`src/rtl/student_ss_analog_pkg.sv`:
```
// Shared types and field/status offsets for the student analog sequencer.
//   op_e     : PMOD command opcodes
//   state_e  : sequencer FSM states
//   *_LSB    : command field offsets within the synchronised gpi word
//   ST_*_OFS : status bit positions, counted down from GPIO_W (gpo[GPIO_W-ofs])
package student_ss_analog_pkg;

  typedef enum logic [1:0] {
    OP_NOP     = 2'b00,
    OP_WRITE   = 2'b01,
    OP_ENABLE  = 2'b10,
    OP_DISABLE = 2'b11
  } op_e;

  typedef enum logic [1:0] {
    ST_IDLE   = 2'd0,
    ST_SETTLE = 2'd1,
    ST_CHECK  = 2'd2
  } state_e;

  localparam int STROBE_BIT = 0;
  localparam int OP_LSB     = 1;
  localparam int OP_W       = 2;
  localparam int CH_LSB     = 3;

  localparam int N_STATUS    = 4;
  localparam int ST_EN_OFS   = 1;
  localparam int ST_RDY_OFS  = 2;
  localparam int ST_ERR_OFS  = 3;
  localparam int ST_BUSY_OFS = 4;

  // trim field sits directly above the channel field
  function automatic int trim_lsb(input int ch_w);
    return CH_LSB + ch_w;
  endfunction

endpackage

```
`src/rtl/student_ss_analog_seq_sync.sv`:
```
// analog_sync: W-bit two-flop synchroniser for asynchronous inputs.
//   clk_in    : destination clock
//   reset_int : async active-low reset, clears both stages
//   d         : asynchronous input
//   q         : synchronised output, 2 clk latency
module analog_sync #(
  parameter int W = 1
) (
  input  logic         clk_in,
  input  logic         reset_int,
  input  logic [W-1:0] d,
  output logic [W-1:0] q
);

  logic [W-1:0] meta;

  always_ff @(posedge clk_in or negedge reset_int) begin
    if (!reset_int) begin
      meta <= '0;
      q    <= '0;
    end else begin
      meta <= d;
      q    <= meta;
    end
  end

endmodule

```
`src/rtl/student_ss_analog_seq.sv`:
```
// student_ss_analog_seq: PMOD command decoder and power-up sequencer for
// N_CH analog black-box channels.
//   clk_in       : system clock
//   reset_int    : async active-low reset (released synchronously inside)
//   pmod_gpi     : command pins {trim, ch, op, strobe}, asynchronous
//   pmod_gpo     : status on top 4 pins {en, ready, err, busy} of last channel
//   pmod_gpio_oe : constant output-enable, ones on the top 4 pins
//   ana_en_o     : per-channel enable
//   ana_trim_o   : per-channel trim, channel c at [c*CTRL_W +: CTRL_W]
//   ana_ready_i  : per-channel ready, asynchronous
// WRITE/ENABLE start a settle window of SETTLE_CYCLES clocks followed by a
// one-cycle CHECK; an ENABLE whose channel is not ready by then is backed out
// and flags err. Strobes arriving while busy are dropped and flag err.
module student_ss_analog_seq
  import student_ss_analog_pkg::*;
#(
  parameter int N_CH          = 4,
  parameter int CTRL_W        = 6,
  parameter int SETTLE_CYCLES = 64,
  parameter int GPIO_W        = 16
) (
  input  logic                   clk_in,
  input  logic                   reset_int,
  input  logic [GPIO_W-1:0]      pmod_gpi,
  output logic [GPIO_W-1:0]      pmod_gpo,
  output logic [GPIO_W-1:0]      pmod_gpio_oe,
  output logic [N_CH-1:0]        ana_en_o,
  output logic [N_CH*CTRL_W-1:0] ana_trim_o,
  input  logic [N_CH-1:0]        ana_ready_i
);

  localparam int CH_W     = $clog2(N_CH);
  localparam int TRIM_LSB = trim_lsb(CH_W);
  localparam int FLD_W    = TRIM_LSB + CTRL_W;
  localparam int CNT_W    = $clog2(SETTLE_CYCLES + 1);

  generate
    if (FLD_W > GPIO_W - N_STATUS) begin : g_bad_fields
      $error("command fields do not fit below the status pins");
    end
    if (N_CH < 2 || (1 << CH_W) != N_CH) begin : g_bad_nch
      $error("N_CH must be a power of two >= 2");
    end
    if (SETTLE_CYCLES < 1) begin : g_bad_settle
      $error("SETTLE_CYCLES must be >= 1");
    end
  endgenerate

  // reset: assert immediately, release two clocks later on a clean edge
  logic [1:0] rst_ff;
  logic       rst_n;

  always_ff @(posedge clk_in or negedge reset_int) begin
    if (!reset_int) rst_ff <= '0;
    else            rst_ff <= {rst_ff[0], 1'b1};
  end
  assign rst_n = rst_ff[1];

  // input synchronisers
  logic [GPIO_W-1:0] gpi_s;
  logic [N_CH-1:0]   rdy_s;

  analog_sync #(.W(GPIO_W)) u_gpi_sync (
    .clk_in    (clk_in),
    .reset_int (rst_n),
    .d         (pmod_gpi),
    .q         (gpi_s)
  );

  analog_sync #(.W(N_CH)) u_rdy_sync (
    .clk_in    (clk_in),
    .reset_int (rst_n),
    .d         (ana_ready_i),
    .q         (rdy_s)
  );

  // command fields, sampled in the strobe-edge cycle
  op_e               f_op;
  logic [CH_W-1:0]   f_ch;
  logic [CTRL_W-1:0] f_trim;
  logic              stb_q, stb_rise;

  assign f_op     = op_e'(gpi_s[OP_LSB +: OP_W]);
  assign f_ch     = gpi_s[CH_LSB +: CH_W];
  assign f_trim   = gpi_s[TRIM_LSB +: CTRL_W];
  assign stb_rise = gpi_s[STROBE_BIT] & ~stb_q;

  // pins between the trim field and the status pins carry nothing
  logic unused_gpi_hi;
  assign unused_gpi_hi = ^gpi_s[GPIO_W-1:FLD_W];

  // sequencer state
  state_e                       state_q, state_d;
  logic [CNT_W-1:0]             cnt_q, cnt_d;
  op_e                          op_q, op_d;
  logic [CH_W-1:0]              ch_q, ch_d;
  logic                         err_q, err_d, err_set, err_clr;
  logic [N_CH-1:0]              en_q, en_d;
  logic [N_CH-1:0][CTRL_W-1:0]  trim_q, trim_d;
  logic [N_STATUS-1:0]          status_q, status_d;
  logic                         busy;

  assign busy = (state_q != ST_IDLE);

  always_comb begin
    state_d = state_q;
    cnt_d   = cnt_q;
    op_d    = op_q;
    ch_d    = ch_q;
    en_d    = en_q;
    trim_d  = trim_q;
    err_set = 1'b0;
    err_clr = 1'b0;
    case (state_q)
      ST_IDLE: begin
        if (stb_rise) begin
          op_d = f_op;
          ch_d = f_ch;
          case (f_op)
            OP_NOP:     err_clr = 1'b1;
            OP_WRITE: begin
              trim_d[f_ch] = f_trim;
              cnt_d        = CNT_W'(SETTLE_CYCLES - 1);
              state_d      = ST_SETTLE;
            end
            OP_ENABLE: begin
              en_d[f_ch] = 1'b1;
              cnt_d      = CNT_W'(SETTLE_CYCLES - 1);
              state_d    = ST_SETTLE;
            end
            OP_DISABLE: en_d[f_ch] = 1'b0;
            default: ;
          endcase
        end
      end
      ST_SETTLE: begin
        if (stb_rise) err_set = 1'b1;
        if (cnt_q == '0) state_d = ST_CHECK;
        else             cnt_d   = cnt_q - CNT_W'(1);
      end
      ST_CHECK: begin
        if (stb_rise) err_set = 1'b1;
        if (op_q == OP_ENABLE && !rdy_s[ch_q]) begin
          err_set    = 1'b1;
          en_d[ch_q] = 1'b0;
        end
        state_d = ST_IDLE;
      end
      default: state_d = ST_IDLE;
    endcase
    // a set in the same cycle as a clear wins
    err_d = (err_q & ~err_clr) | err_set;
  end

  // status word, ordered from the top pin downwards
  assign status_d = {en_q[ch_q], rdy_s[ch_q], err_q, busy};

  always_ff @(posedge clk_in or negedge rst_n) begin
    if (!rst_n) begin
      state_q  <= ST_IDLE;
      cnt_q    <= '0;
      op_q     <= OP_NOP;
      ch_q     <= '0;
      err_q    <= 1'b0;
      en_q     <= '0;
      trim_q   <= '0;
      status_q <= '0;
      stb_q    <= 1'b0;
    end else begin
      state_q  <= state_d;
      cnt_q    <= cnt_d;
      op_q     <= op_d;
      ch_q     <= ch_d;
      err_q    <= err_d;
      en_q     <= en_d;
      trim_q   <= trim_d;
      status_q <= status_d;
      stb_q    <= gpi_s[STROBE_BIT];
    end
  end

  always_comb begin
    pmod_gpo                       = '0;
    pmod_gpo[GPIO_W-ST_EN_OFS]     = status_q[3];
    pmod_gpo[GPIO_W-ST_RDY_OFS]    = status_q[2];
    pmod_gpo[GPIO_W-ST_ERR_OFS]    = status_q[1];
    pmod_gpo[GPIO_W-ST_BUSY_OFS]   = status_q[0];
  end

  assign pmod_gpio_oe = {{N_STATUS{1'b1}}, {(GPIO_W-N_STATUS){1'b0}}};
  assign ana_en_o     = en_q;
  assign ana_trim_o   = trim_q;

endmodule

```
`config.mk`:
```
export PLATFORM = asap7
export DESIGN_NAME = student_ss_analog_seq
export DESIGN_NICKNAME = d
export VERILOG_FILES = /design/src/rtl/student_ss_analog_pkg.sv /design/src/rtl/student_ss_analog_seq_sync.sv /design/src/rtl/student_ss_analog_seq.sv
export SDC_FILE = /design/constraint.sdc
export NUM_CORES = 1
export LEC_CHECK = 0
export BUFFER_PORTS_ARGS = -buffer_cell BUFx2_ASAP7_75t_R
export CAP_MARGIN = 20
export CORE_ASPECT_RATIO = 0.9
export CORE_MARGIN = 2
export CORE_UTILIZATION = 45
export CORNER = WC
export CTS_CLUSTER_DIAMETER = 15
export DETAILED_ROUTE_END_ITERATION = 7
export PLACE_DENSITY = 0.8
export SLEW_MARGIN = 20
export SYNTH_ARGS = -nofsm -noshare
export SYNTH_HDL_FRONTEND = slang
export SYNTH_SLANG_ARGS = --single-unit
```
`constraint.sdc`:
```
# times in ps, capacitances in fF
create_clock -name clk_in -period 550 [get_ports clk_in]
set_input_delay 110 -clock clk_in [delete_from_list [all_inputs] [get_ports clk_in]]
set_output_delay 110 -clock clk_in [all_outputs]
set_load 2 [all_outputs]
```
==> metrics.log, run 1 <==
INFO  metric run_status = completed
INFO  metric finalHoldViolations = 0
INFO  metric synth_top_area_share = 58.7%
INFO  metric placed_cells_incl_taps = 510
INFO  metric routabilityCongestion = 0.574
INFO  metric routed_via_density = 5.73
INFO  metric insertion_delay = 92 ps
INFO  metric mostFrequentLayoutCell = TIEHIx1
INFO  metric postSynthCellCount = 319
INFO  metric post-route-drc-count = 0
INFO  metric post_drt_wl_per_cell = 1.65 um
INFO  metric final_cells = 527
INFO  metric first_global_vias = 2882
INFO  metric yosys-top-cells-area = DFFASRHQNx1 (59%), AOI21x1 (7.1%), INVx1 (5.6%)
INFO  metric critPathMaxFanout = 28
INFO  metric drt_pre_antenna_iters = 4
INFO  metric fin_crit = 455 ps
INFO  metric cts_made_buffers = 9
INFO  metric headroom_to_the_max_slew_limit = 32.1%
INFO  metric ys_warn_count = 1
INFO  metric synth.largest_area_cell = DFFASRHQNx1
INFO  metric final_cell_mix = TIEHIx1 (84), DFFASRHQNx1 (79), INVx1 (64)
INFO  metric antenna_cells = 0
INFO  metric post-cts-setup-buffers = 0
INFO  metric rows = 36
INFO  metric power_leakage = 0.518 uW
INFO  metric gr-usage-all-layers = 5.19%
INFO  metric synthDistinctLibCells = 35
INFO  metric synth-main-ff-cell = DFFASRHQNx1
INFO  metric fp.dieH = 14.1 um
INFO  metric layout-drive-gt1-share = 23.7%
INFO  metric core_area = 108 um^2
INFO  metric ys_async_sr_fraction = 100%
INFO  metric critical_setup_path_kind = reg2reg
INFO  metric layout.cell_area.non_filler = 60.2 um^2
INFO  metric ioPinCount = 82
INFO  metric placed_cell_area = 58.4 um^2
INFO  metric worst_slew_pin_slew = 217 ps
INFO  metric clock.fmax = 2200 MHz
INFO  metric ys_ff_latch = 79
INFO  metric holdCritPathClass = in2reg
INFO  metric grt_max_degree = 51
INFO  metric ctsHtreeMaxLevel = 3
INFO  metric critPathLaunchType = register
INFO  metric synthesis.area = 51.0 um^2
INFO  metric detail_route.iter0.violations = 130
INFO  metric ys_seq_area_share = 58.7%
INFO  metric timing.rr.start = state_q[1]
INFO  metric grt_first_pass_wirelength = 1.45 mm
INFO  metric cts_tree = done
INFO  metric clock_tree.buffer_depth = 2
INFO  metric post_cts_repair_resize_count = 0
INFO  metric floorplan.die_area = 215 um^2
INFO  metric routed-via-count = 3019
INFO  metric worstPathArrival = 512 ps
INFO  metric clock_sinks = 79
INFO  metric die_width = 15.2 um
INFO  metric numPortBuffers = 48
INFO  metric critical_path.startpoint = state_q[1]
INFO  metric grt.m2_usage = 11.7%
INFO  metric setup-tns-final = 0 ps
INFO  metric grtUsagem4 = 2.51%
INFO  metric grt_setup_unrepaired = no
INFO  metric globalRoute.busiestLayer = M2
INFO  metric setup_viol_count_final = 0
INFO  metric report.final.slew_viol_count = 0
INFO  metric cp_capture_type = register
INFO  metric syn2layout_area_growth = 18.1%
INFO  metric ctsRootBufferMaster = BUFx4
INFO  metric timing.max_cap.violations = 0
INFO  metric worst_hold_margin = 13.7 ps
INFO  metric vdd.ir_drop.worst = 3.40 mV
INFO  metric hpwl = 688 um
INFO  metric filler_cell_count = 563
INFO  metric route.final.wire_length = 868 um
INFO  metric initial_utilization = 47.2%
INFO  metric globalRoutem3Util = 9.80%
INFO  metric quantity_of_hold_fixing_buffers_added_after_cts = 1
INFO  metric grt_overflow_total = 0
INFO  metric timing.critical_path.required = 608 ps
INFO  metric finalClockSkew = 6.42 ps
INFO  metric post-route-util = 55.7%
INFO  metric clk_pin_slew_worst_paths = 38 ps
INFO  metric min_period_over_period = 82.7%
INFO  metric syn_avg_cell_area = 0.160 um^2
INFO  metric power_density = 6220 nW/um^2
INFO  metric min_from = pmod_gpi[1]
INFO  metric number_of_nets_in_the_layout = 472
INFO  metric antenna_violating_nets_post_route = 0
-- synth_stat cells (2+ instances only) --
library cell	instances
AND2x2	7
AND3x1	32
AND4x1	2
AND4x2	3
AO211x2	4
AO21x1	4
AOI211x1	3
AOI21x1	31
AOI22x1	3
BUFx2	31
BUFx3	3
BUFx6f	2
DFFASRHQNx1	79
INVx1	65
NAND2x1	13
NOR2x1	3
OA211x2	6
OA21x2	8
OA33x2	2
OR3x1	2
XNOR2x2	2
-- per-stage QoR --
stage | total power, uW | setup WS [ps]
after floorplan | 268 | 107
after global placement | 290 | 110
after detailed placement | 293 | 102
after CTS | 378 | 97.2
after global routing | 390 | 77.8
final | 375 | 95.2
-- cell families (layout without fill, tap and decap cells) --
kind of cell | count (synthesis) | after routing | synth area share, %
DFF | 79 | 79 | 58.7
AOI/OAI and AO/OA | 65 | 65 | 16.0
other | 2 | 108 | 0.172
xor gates and xnor gates | 3 | 3 | 0.943
buffers and inverters | 104 | 134 | 12.0
and+or+nand+nor | 66 | 66 | 12.1
-- path summary, 6_finish.rpt --
| path | end | slack [ps] | depth (start not counted) |
|---|---|---|---|
| min in group asynchronous | rst_ff[1] | 23 | 2 |
| hold reg to reg | u_gpi_sync.q[3] | 61 | 1 |
| hold / removal | u_gpi_sync.meta[1] | 14 | 1 |
| max in group asynchronous | ana_trim_o[1] | 254 | 2 |
| setup reg to reg | ana_trim_o[18] | 95 | 4 |
| setup / recovery | ana_trim_o[18] | 95 | 4 |
-- final cells by class --
type / count / area, um^2 / area share (%)
clock buffer: 11 / 1.33 / 2.20
clock inverter: 5 / 0.467 / 0.774
inverter: 67 / 3.09 / 5.13
multi-input combinational: 134 / 14.8 / 24.6
sequential: 79 / 29.9 / 49.7
tap: 72 / 2.10 / 3.48
tie: 108 / 4.72 / 7.84
timing repair buffer: 51 / 3.76 / 6.24
-- report_power, final --
part | internal [uW] | total [uW] | switching [uW]
registers | 154 | 182 | 28.0
clock network | 39.1 | 86.4 | 47.4
logic | 49.2 | 106 | 56.9
-- critical path, cell delays in order, from the launching register on --
cell,delay (ps)
DFFASRHQNx1,135
AND2x4,50
AND5x2,123
NAND2x1,76
AOI21x1,32
-- per-layer routing --
layer  routed length, um  up-vias  share of wire (%)
M7                     0        -                  0
M6                     0        0                  0
M5                    25        0                2.9
M4                   106       40                 12
M3                   408      213                 47
M2                   328     1620                 38
M1                     -     1146                  -
-- registers in the layout, indices dropped and copies added, names as in the netlist, 2 cells and up --
register and count:
ana_en_o 4, ana_trim_o 24, status_q 4, u_rdy_sync.q 4
u_rdy_sync.meta 4, state_q 2, u_gpi_sync.meta 11, cnt_q 7
u_gpi_sync.q 11, op_q 2, ch_q 2, rst_ff 2
Note: power is estimated with default switching activity, not from simulation.
==> run 2, diff against run 1 <==
Settings changed: ABC_AREA set to 1, PLACE_DENSITY 0.8 to 0.79.
Clock period 550 ps to 475 ps, I/O delays scaled along.
==> metrics.log, run 2 <==
INFO  metric drt_pre_antenna_iters = 2 (-2)
INFO  metric routabilityCongestion = 0.530 (-7.7%)
INFO  metric critical_setup_path_kind = reg2reg
INFO  metric ys_async_sr_fraction = 100% (unchanged)
INFO  metric clk_pin_slew_worst_paths = 37 ps (about the same)
INFO  metric multi_input_area = 16.0 um^2 (+7.7%)
INFO  metric syn_avg_cell_area = 0.149 um^2 (-6.5%)
INFO  metric critPathMaxFanout = 12 (-57%)
INFO  metric post_drt_wl_per_cell = 1.46 um (-11%)
INFO  metric floorplan.die_area = 221 um^2 (+3.1%)
INFO  metric worst_slew_pin_slew = 185 ps (-32.4 ps)
INFO  metric ys_warn_count = 1 (unchanged)
INFO  metric timing.rr.start = state_q[0]
INFO  metric clock_tree.buffer_depth = 2 (unchanged)
INFO  metric synth_common_cells = INVx1 (83), DFFASRHQNx1 (79), NAND2x1 (41)
INFO  metric min_period_over_period = 86.0% (+3.4 points)
INFO  metric post-route-util = 55.4% (-0.31 points)
INFO  metric ctsRootBufferMaster = BUFx4
INFO  metric final_cell_mix = TIEHIx1 (84), INVx1 (82), DFFASRHQNx1 (79)
INFO  metric layout-drive-gt1-share = 21.6% (-2.1 points)
INFO  metric cp_capture_type = register
INFO  metric grtUsagem4 = 2.21% (-0.30 points)
INFO  metric mostFrequentLayoutCell = TIEHIx1
INFO  metric cts_tree = done
INFO  metric insertion_delay = 93 ps (about the same)
INFO  metric rows = 37 (+2.8%)
INFO  metric post_cts_repair_resize_count = 0 (unchanged)
INFO  metric worstPathArrival = 471 ps (-42 ps)
INFO  metric clock.fmax = 2450 MHz (+11%)
INFO  metric clock_sinks = 79 (unchanged)
INFO  metric synth-main-ff-cell = DFFASRHQNx1
INFO  metric setup-tns-final = 0 ps (unchanged)
INFO  metric report.final.slew_viol_count = 0 (unchanged)
INFO  metric detailroute.wirelength.m4 = 82 um (-23%)
INFO  metric filler_cell_count = 604 (+7.3%)
INFO  metric finalClockSkew = 6.11 ps (-0.308 ps)
INFO  metric syn2layout_area_growth = 18.5%
INFO  metric fp.dieH = 14.3 um (+1.5%)
INFO  metric routed-via-count = 3079 (+2.0%)
INFO  metric critical_path.startpoint = state_q[0]
INFO  metric run_status = completed
INFO  metric seqCellArea = 29.9 um^2 (unchanged)
INFO  metric power_leakage = 0.559 uW (+8.0%)
INFO  metric grt.m2_usage = 10.2% (-1.4 points)
INFO  metric headroom_to_the_max_slew_limit = 42.2% (+10 points)
INFO  metric ys_seq_area_share = 56.3% (-2.4 points)
INFO  metric synth.largest_area_cell = DFFASRHQNx1
INFO  metric holdCritPathClass = in2async
INFO  metric post-route-drc-count = 0 (unchanged)
INFO  metric die_width = 15.5 um (+1.6%)
INFO  metric ctsHtreeMaxLevel = 3 (unchanged)
INFO  metric postSynthCellCount = 356 (+12%)
INFO  metric largest_register_ff_count = 24 (unchanged)
INFO  metric synthesis.area = 53.2 um^2 (+4.3%)
INFO  metric globalRoutem3Util = 10.0% (+0.20 points)
INFO  metric drt-m2-wl = 307 um (-6.4%)
INFO  metric routed-wl-m3 = 421 um (+3.2%)
INFO  metric setup_viol_count_final = 0 (unchanged)
INFO  metric gr-usage-all-layers = 5.00% (-0.20 points)
INFO  metric grt_setup_unrepaired = no
INFO  metric vdd.ir_drop.worst = 2.07 mV (-39%)
INFO  metric first_global_vias = 2994 (+3.9%)
INFO  metric cts_made_buffers = 9 (unchanged)
INFO  metric critPathLaunchType = register
INFO  metric core_area = 114 um^2 (+5.3%)
INFO  metric synthDistinctLibCells = 28 (-20%)
INFO  metric ioPinCount = 82 (unchanged)
INFO  metric initial_utilization = 46.8% (-0.42 points)
INFO  metric route.final.wire_length = 850 um (-2.1%)
INFO  metric power_density = 6390 nW/um^2 (+2.6%)
INFO  metric synthMostInstantiatedCell = INVx1
INFO  metric detail_route.iter0.violations = 78 (-40%)
INFO  metric timing.critical_path.required = 537 ps (-70 ps)
INFO  metric routed_via_density = 5.28 (-7.8%)
INFO  metric antenna_violating_nets_post_route = 0 (unchanged)
INFO  metric grt_first_pass_wirelength = 1.45 mm (+0.55%)
INFO  metric timing.max_cap.violations = 0 (unchanged)
INFO  metric antenna_cells = 0 (unchanged)
INFO  metric grt_max_degree = 42 (-18%)
INFO  metric number_of_nets_in_the_layout = 526 (+11%)
INFO  metric globalRoute.busiestLayer = M2
INFO  metric ys_ff_latch = 79 (unchanged)
INFO  metric hpwl = 691 um (+0.39%)
INFO  metric yosys-top-cells-area = DFFASRHQNx1 (56%), OAI21x1 (7.7%), INVx1 (6.8%)
INFO  metric grt_overflow_total = 0 (unchanged)
INFO  metric finalHoldViolations = 0 (unchanged)
INFO  metric fin_crit = 409 ps (-46.1 ps)
INFO  metric synth_top_area_share = 56.3% (-2.4 points)
INFO  metric numPortBuffers = 48 (unchanged)
==> run 2: changes by cell type after synthesis, moves of 4 or more <==
cell	before	now
OA211x2	6	0
OA21x2	8	2
AOI21x1	31	7
NAND3x1	0	4
AO211x2	4	0
AND3x1	32	3
OAI21x1	1	35
NAND2x1	13	41
INVx1	65	83
INVx2	0	4
AND3x2	0	4
NOR2x1	3	21
==> run 2: final cells by class <==
| cell class | count | area share, % |
|---|---|---|
| tie | 108 | 7.49 |
| timing repair buffer | 65 | 7.63 |
| sequential | 79 | 47.5 |
| clock inverter | 7 | 0.925 |
| tap | 74 | 3.42 |
| inverter | 88 | 6.29 |
| clock buffer | 9 | 1.46 |
| multi-input combinational | 153 | 25.3 |
==> run 2: path summary, 6_finish.rpt <==
kind / end / slack (ps) / depth (start not counted)
max in group asynchronous: ana_trim_o[6] / 212 / 2
setup reg to reg: ana_trim_o[10] / 66 / 6
setup / recovery: ana_trim_o[10] / 66 / 6
min in group clk_in: u_gpi_sync.meta[7] / 23 / 2
hold / removal: rst_ff[0] / 6 / 2
hold reg to reg: u_gpi_sync.q[4] / 65 / 1
==> run 2: timing repair <==
item | CTS | global route
hold endpoints to repair | 17 | 0
setup buffers | 0 | 0
hold buffers | 16 | 0
==> run 2: cells by family (layout without fill, tap and decap cells) <==
| family | Yosys count | count (layout) | synth area share (%) |
|---|---|---|---|
| AOI/OAI and AO/OA | 57 | 57 | 12.4 |
| other | 2 | 108 | 0.164 |
| and+or+nand+nor | 93 | 93 | 16.7 |
| DFF | 79 | 79 | 56.3 |
| buffers and inverters | 122 | 169 | 13.6 |
| xor gates and xnor gates | 3 | 3 | 0.904 |
==> run 2: report_power, final <==
group | switching, uW | total (uW) | internal [uW]
sequential | 25.4 | 188 | 162
clock | 54.2 | 86.7 | 32.5
combinational | 72.4 | 128 | 55.5
==> run 2: worst max-delay path, cell delays in order, from the launching register on <==
cell and delay (ps):
DFFASRHQNx1 126, AND2x4 50, NAND2x2 30, NOR2x2 31, AND3x2 88, NAND2x1 31
OAI21x1 18
==> run 2: per-layer routing <==
metal / vias up / share of wire, %
M5: 0 / 4.6
M4: 54 / 9.6
M2: 1645 / 36
M7: - / 0
M3: 164 / 50
M1: 1216 / -
M6: 0 / 0
==> run 2: per-stage QoR <==
stage | instances | instance area, um^2 | hold slack, ps | power [uW] | setup WS, ps
global placement | 551 | 60.4 | 67.6 | 317 | 77.4
finish | 583 | 63.1 | 6.03 | 403 | 66.3
floorplan | 462 | 57.9 | 66.8 | 295 | 32.1
detailed placement | 551 | 60.4 | 67.7 | 320 | 66.9
CTS | 583 | 63.1 | 2.43 | 407 | 63.1
global route | 583 | 63.1 | 0.660 | 421 | 48.5
==> run 3, diff against run 2 <==
Settings changed: CORE_MARGIN 2 to 1.5.
==> metrics.log, run 3 (same netlist as run 2, synthesis figures left out) <==
INFO  metric run_status = completed
INFO  metric die_width = 14.5 um (-6.5%)
INFO  metric first_global_vias = 3122 (+4.3%)
INFO  metric grt_overflow_total = 0 (unchanged)
INFO  metric final_cell_mix = TIEHIx1 (84), INVx1 (82), DFFASRHQNx1 (79)
INFO  metric grt_first_pass_wirelength = 1.42 mm (-2.5%)
INFO  metric routed_via_density = 5.25 (-0.53%)
INFO  metric critical_path.startpoint = state_q[0]
INFO  metric setup-tns-final = 0 ps (unchanged)
INFO  metric worst_slew_pin_slew = 189 ps (+4.18 ps)
INFO  metric power.share.combinational = 31.1% (-0.7 points)
INFO  metric fin_crit = 407 ps (-1.22 ps)
INFO  metric number_of_nets_in_the_layout = 527 (+0.19%)
INFO  metric clk_pin_slew_worst_paths = 36 ps (-2 ps)
INFO  metric rows = 37 (unchanged)
INFO  metric antenna_violating_nets_post_route = 0 (unchanged)
INFO  metric insertion_delay = 91 ps (-2 ps)
INFO  metric route.final.wire_length = 808 um (-4.9%)
INFO  metric grt_max_degree = 42 (unchanged)
INFO  metric drt_pre_antenna_iters = 2 (unchanged)
INFO  metric number_of_cells_on_the_worst_hold_path = 2
INFO  metric hpwl = 660 um (-4.5%)
INFO  metric intPower = 261 uW (+4.2%)
INFO  metric post-route-drc-count = 0 (unchanged)
INFO  metric seqCellArea = 29.9 um^2 (unchanged)
INFO  metric fp.dieH = 13.3 um (-7.0%)
INFO  metric syn2layout_area_growth = 19.0%
INFO  metric critPathMaxFanout = 12 (unchanged)
INFO  metric clock_sinks = 79 (unchanged)
INFO  metric power.share.sequential = 45.7% (-1.0 points)
INFO  metric antenna_cells = 0 (unchanged)
INFO  metric mostFrequentLayoutCell = TIEHIx1
INFO  metric critPathLaunchType = register
INFO  metric setup_viol_count_final = 0 (unchanged)
INFO  metric r2r-end = ana_trim_o[20]
INFO  metric ctsHtreeMaxLevel = 3 (unchanged)
INFO  metric post_drt_wl_per_cell = 1.38 um (-5.1%)
INFO  metric timing.max_cap.violations = 0 (unchanged)
INFO  metric report.final.slew_viol_count = 0 (unchanged)
INFO  metric critical_setup_path_kind = reg2reg
INFO  metric finalHoldViolations = 0 (unchanged)
INFO  metric finalClockSkew = 5.63 ps (-0.483 ps)
INFO  metric switching_share = 36.5% (-1.2 points)
INFO  metric post_cts_repair_resize_count = 0 (unchanged)
INFO  metric cts_tree = done
INFO  metric numPortBuffers = 48 (unchanged)
INFO  metric grt_setup_unrepaired = no
INFO  metric detail_route.iter0.violations = 29 (-63%)
INFO  metric initial_utilization = 46.5% (-0.22 points)
INFO  metric timing.critical_path.required = 535 ps (-2 ps)
INFO  metric final_cells = 584 (+0.17%)
INFO  metric ctsRootBufferMaster = BUFx4
INFO  metric floorplan.die_area = 193 um^2 (-13%)
INFO  metric routabilityCongestion = 0.526 (-0.64%)
INFO  metric holdCritPathClass = in2reg
INFO  metric filler_cell_count = 603 (-0.17%)
INFO  metric capture_point_of_the_worst_path = ana_trim_o[20]
INFO  metric reg2reg_setup_slack = 68 ps (about the same)
INFO  metric multi_input_area = 16.0 um^2 (unchanged)
INFO  metric placed_cells_incl_taps = 551 (unchanged)
INFO  metric cts_made_buffers = 9 (unchanged)
INFO  metric vdd.ir_drop.worst = 2.13 mV (+2.7%)
INFO  metric min_from = pmod_gpi[6]
INFO  metric p_clk_share = 23.1% (+1.6 points)
INFO  metric clock_tree.buffer_depth = 2 (unchanged)
INFO  metric worstPathArrival = 467 ps (-3 ps)
INFO  metric power_leakage = 0.564 uW (+0.89%)
INFO  metric clock.fmax = 2450 MHz (+0.30%)
INFO  metric cp_capture_type = register
INFO  metric finalPower = 412 uW (+2.1%)
INFO  metric reported_net_switching_power = 150 uW (-1.2%)
INFO  metric core_area = 114 um^2 (+0.47%)
INFO  metric ioPinCount = 82 (unchanged)
INFO  metric largest_register_ff_count = 24 (unchanged)
INFO  metric headroom_to_the_max_slew_limit = 40.9% (-1.3 points)
INFO  metric timing.rr.start = state_q[0]
INFO  metric power_density = 6500 nW/um^2 (+1.7%)
INFO  metric min_period_over_period = 85.8% (-0.26 points)
INFO  metric routed-via-count = 3068 (-0.36%)
INFO  metric gr-usage-all-layers = 5.60% (+0.61 points)
INFO  metric layout-drive-gt1-share = 21.8% (+0.15 points)
INFO  metric r2r.worst_path.cells = 6 (unchanged)
[run 3: worst min path at each step]
stage,endpoint,slack (ps)
6_report,u_gpi_sync.meta[6],25
5_1_grt,u_gpi_sync.meta[6],16
4_1_cts,rst_ff[0],4
3_5_place_dp,u_gpi_sync.q[5],68
3_3_place_gp,u_gpi_sync.q[10],68
2_1_floorplan,rst_ff[0],67
[run 3: repair_timing]
| action | 4_1_cts | 5_1_grt |
|---|---|---|
| setup buffers | 0 | 0 |
| hold buffers | 16 | 1 |
| hold endpoints to repair | 17 | 1 |
[run 3: per-layer routing]
metal / up-vias / GRT usage (%) / wire (um)
M1: 1218 / - / -
M2: 1635 / 11.6 / 291
M3: 159 / 11.1 / 409
M4: 56 / 2.16 / 62
M5: 0 / 2.72 / 45
M6: 0 / 0 / 0
M7: - / 0 / 0
[run 3: metrics by stage]
step	worst slack, ps	utilization [%]	hold WS [ps]	cell area, um^2
6_report	67.5	55.4	24.8	63.3
4_1_cts	67.6	55.3	3.95	63.3
5_1_grt	52.5	55.4	16.3	63.3
2_1_floorplan	32.1	-	66.8	57.9
3_5_place_dp	71.9	52.8	67.9	60.4
3_3_place_gp	77.1	52.8	67.5	60.4
[run 3: critical path, stage by stage (launching register included)]
cell and delay, ps:
DFFASRHQNx1 126, AND2x4 50, NAND2x2 31, NOR2x2 31
AND3x2 89, NAND2x1 30, OAI21x1 17
[run 3: power by group through the flow]
stage	clock (uW)	combinational, uW	sequential [uW]
final	95.2	128	188
after global routing	102	137	190
after CTS	96.3	129	189
after detailed placement	0	127	192
after global placement	0	125	191
after floorplan	0	110	185
[run 3: final cells by class]
class / instances / share of cell area, %
Sequential cell: 79 / 47.3
Multi-Input combinational cell: 153 / 25.2
Timing Repair Buffer: 66 / 7.71
Tie cell: 108 / 7.46
Inverter: 88 / 6.26
Tap cell: 74 / 3.41
Clock buffer: 12 / 2.12
Clock inverter: 4 / 0.552
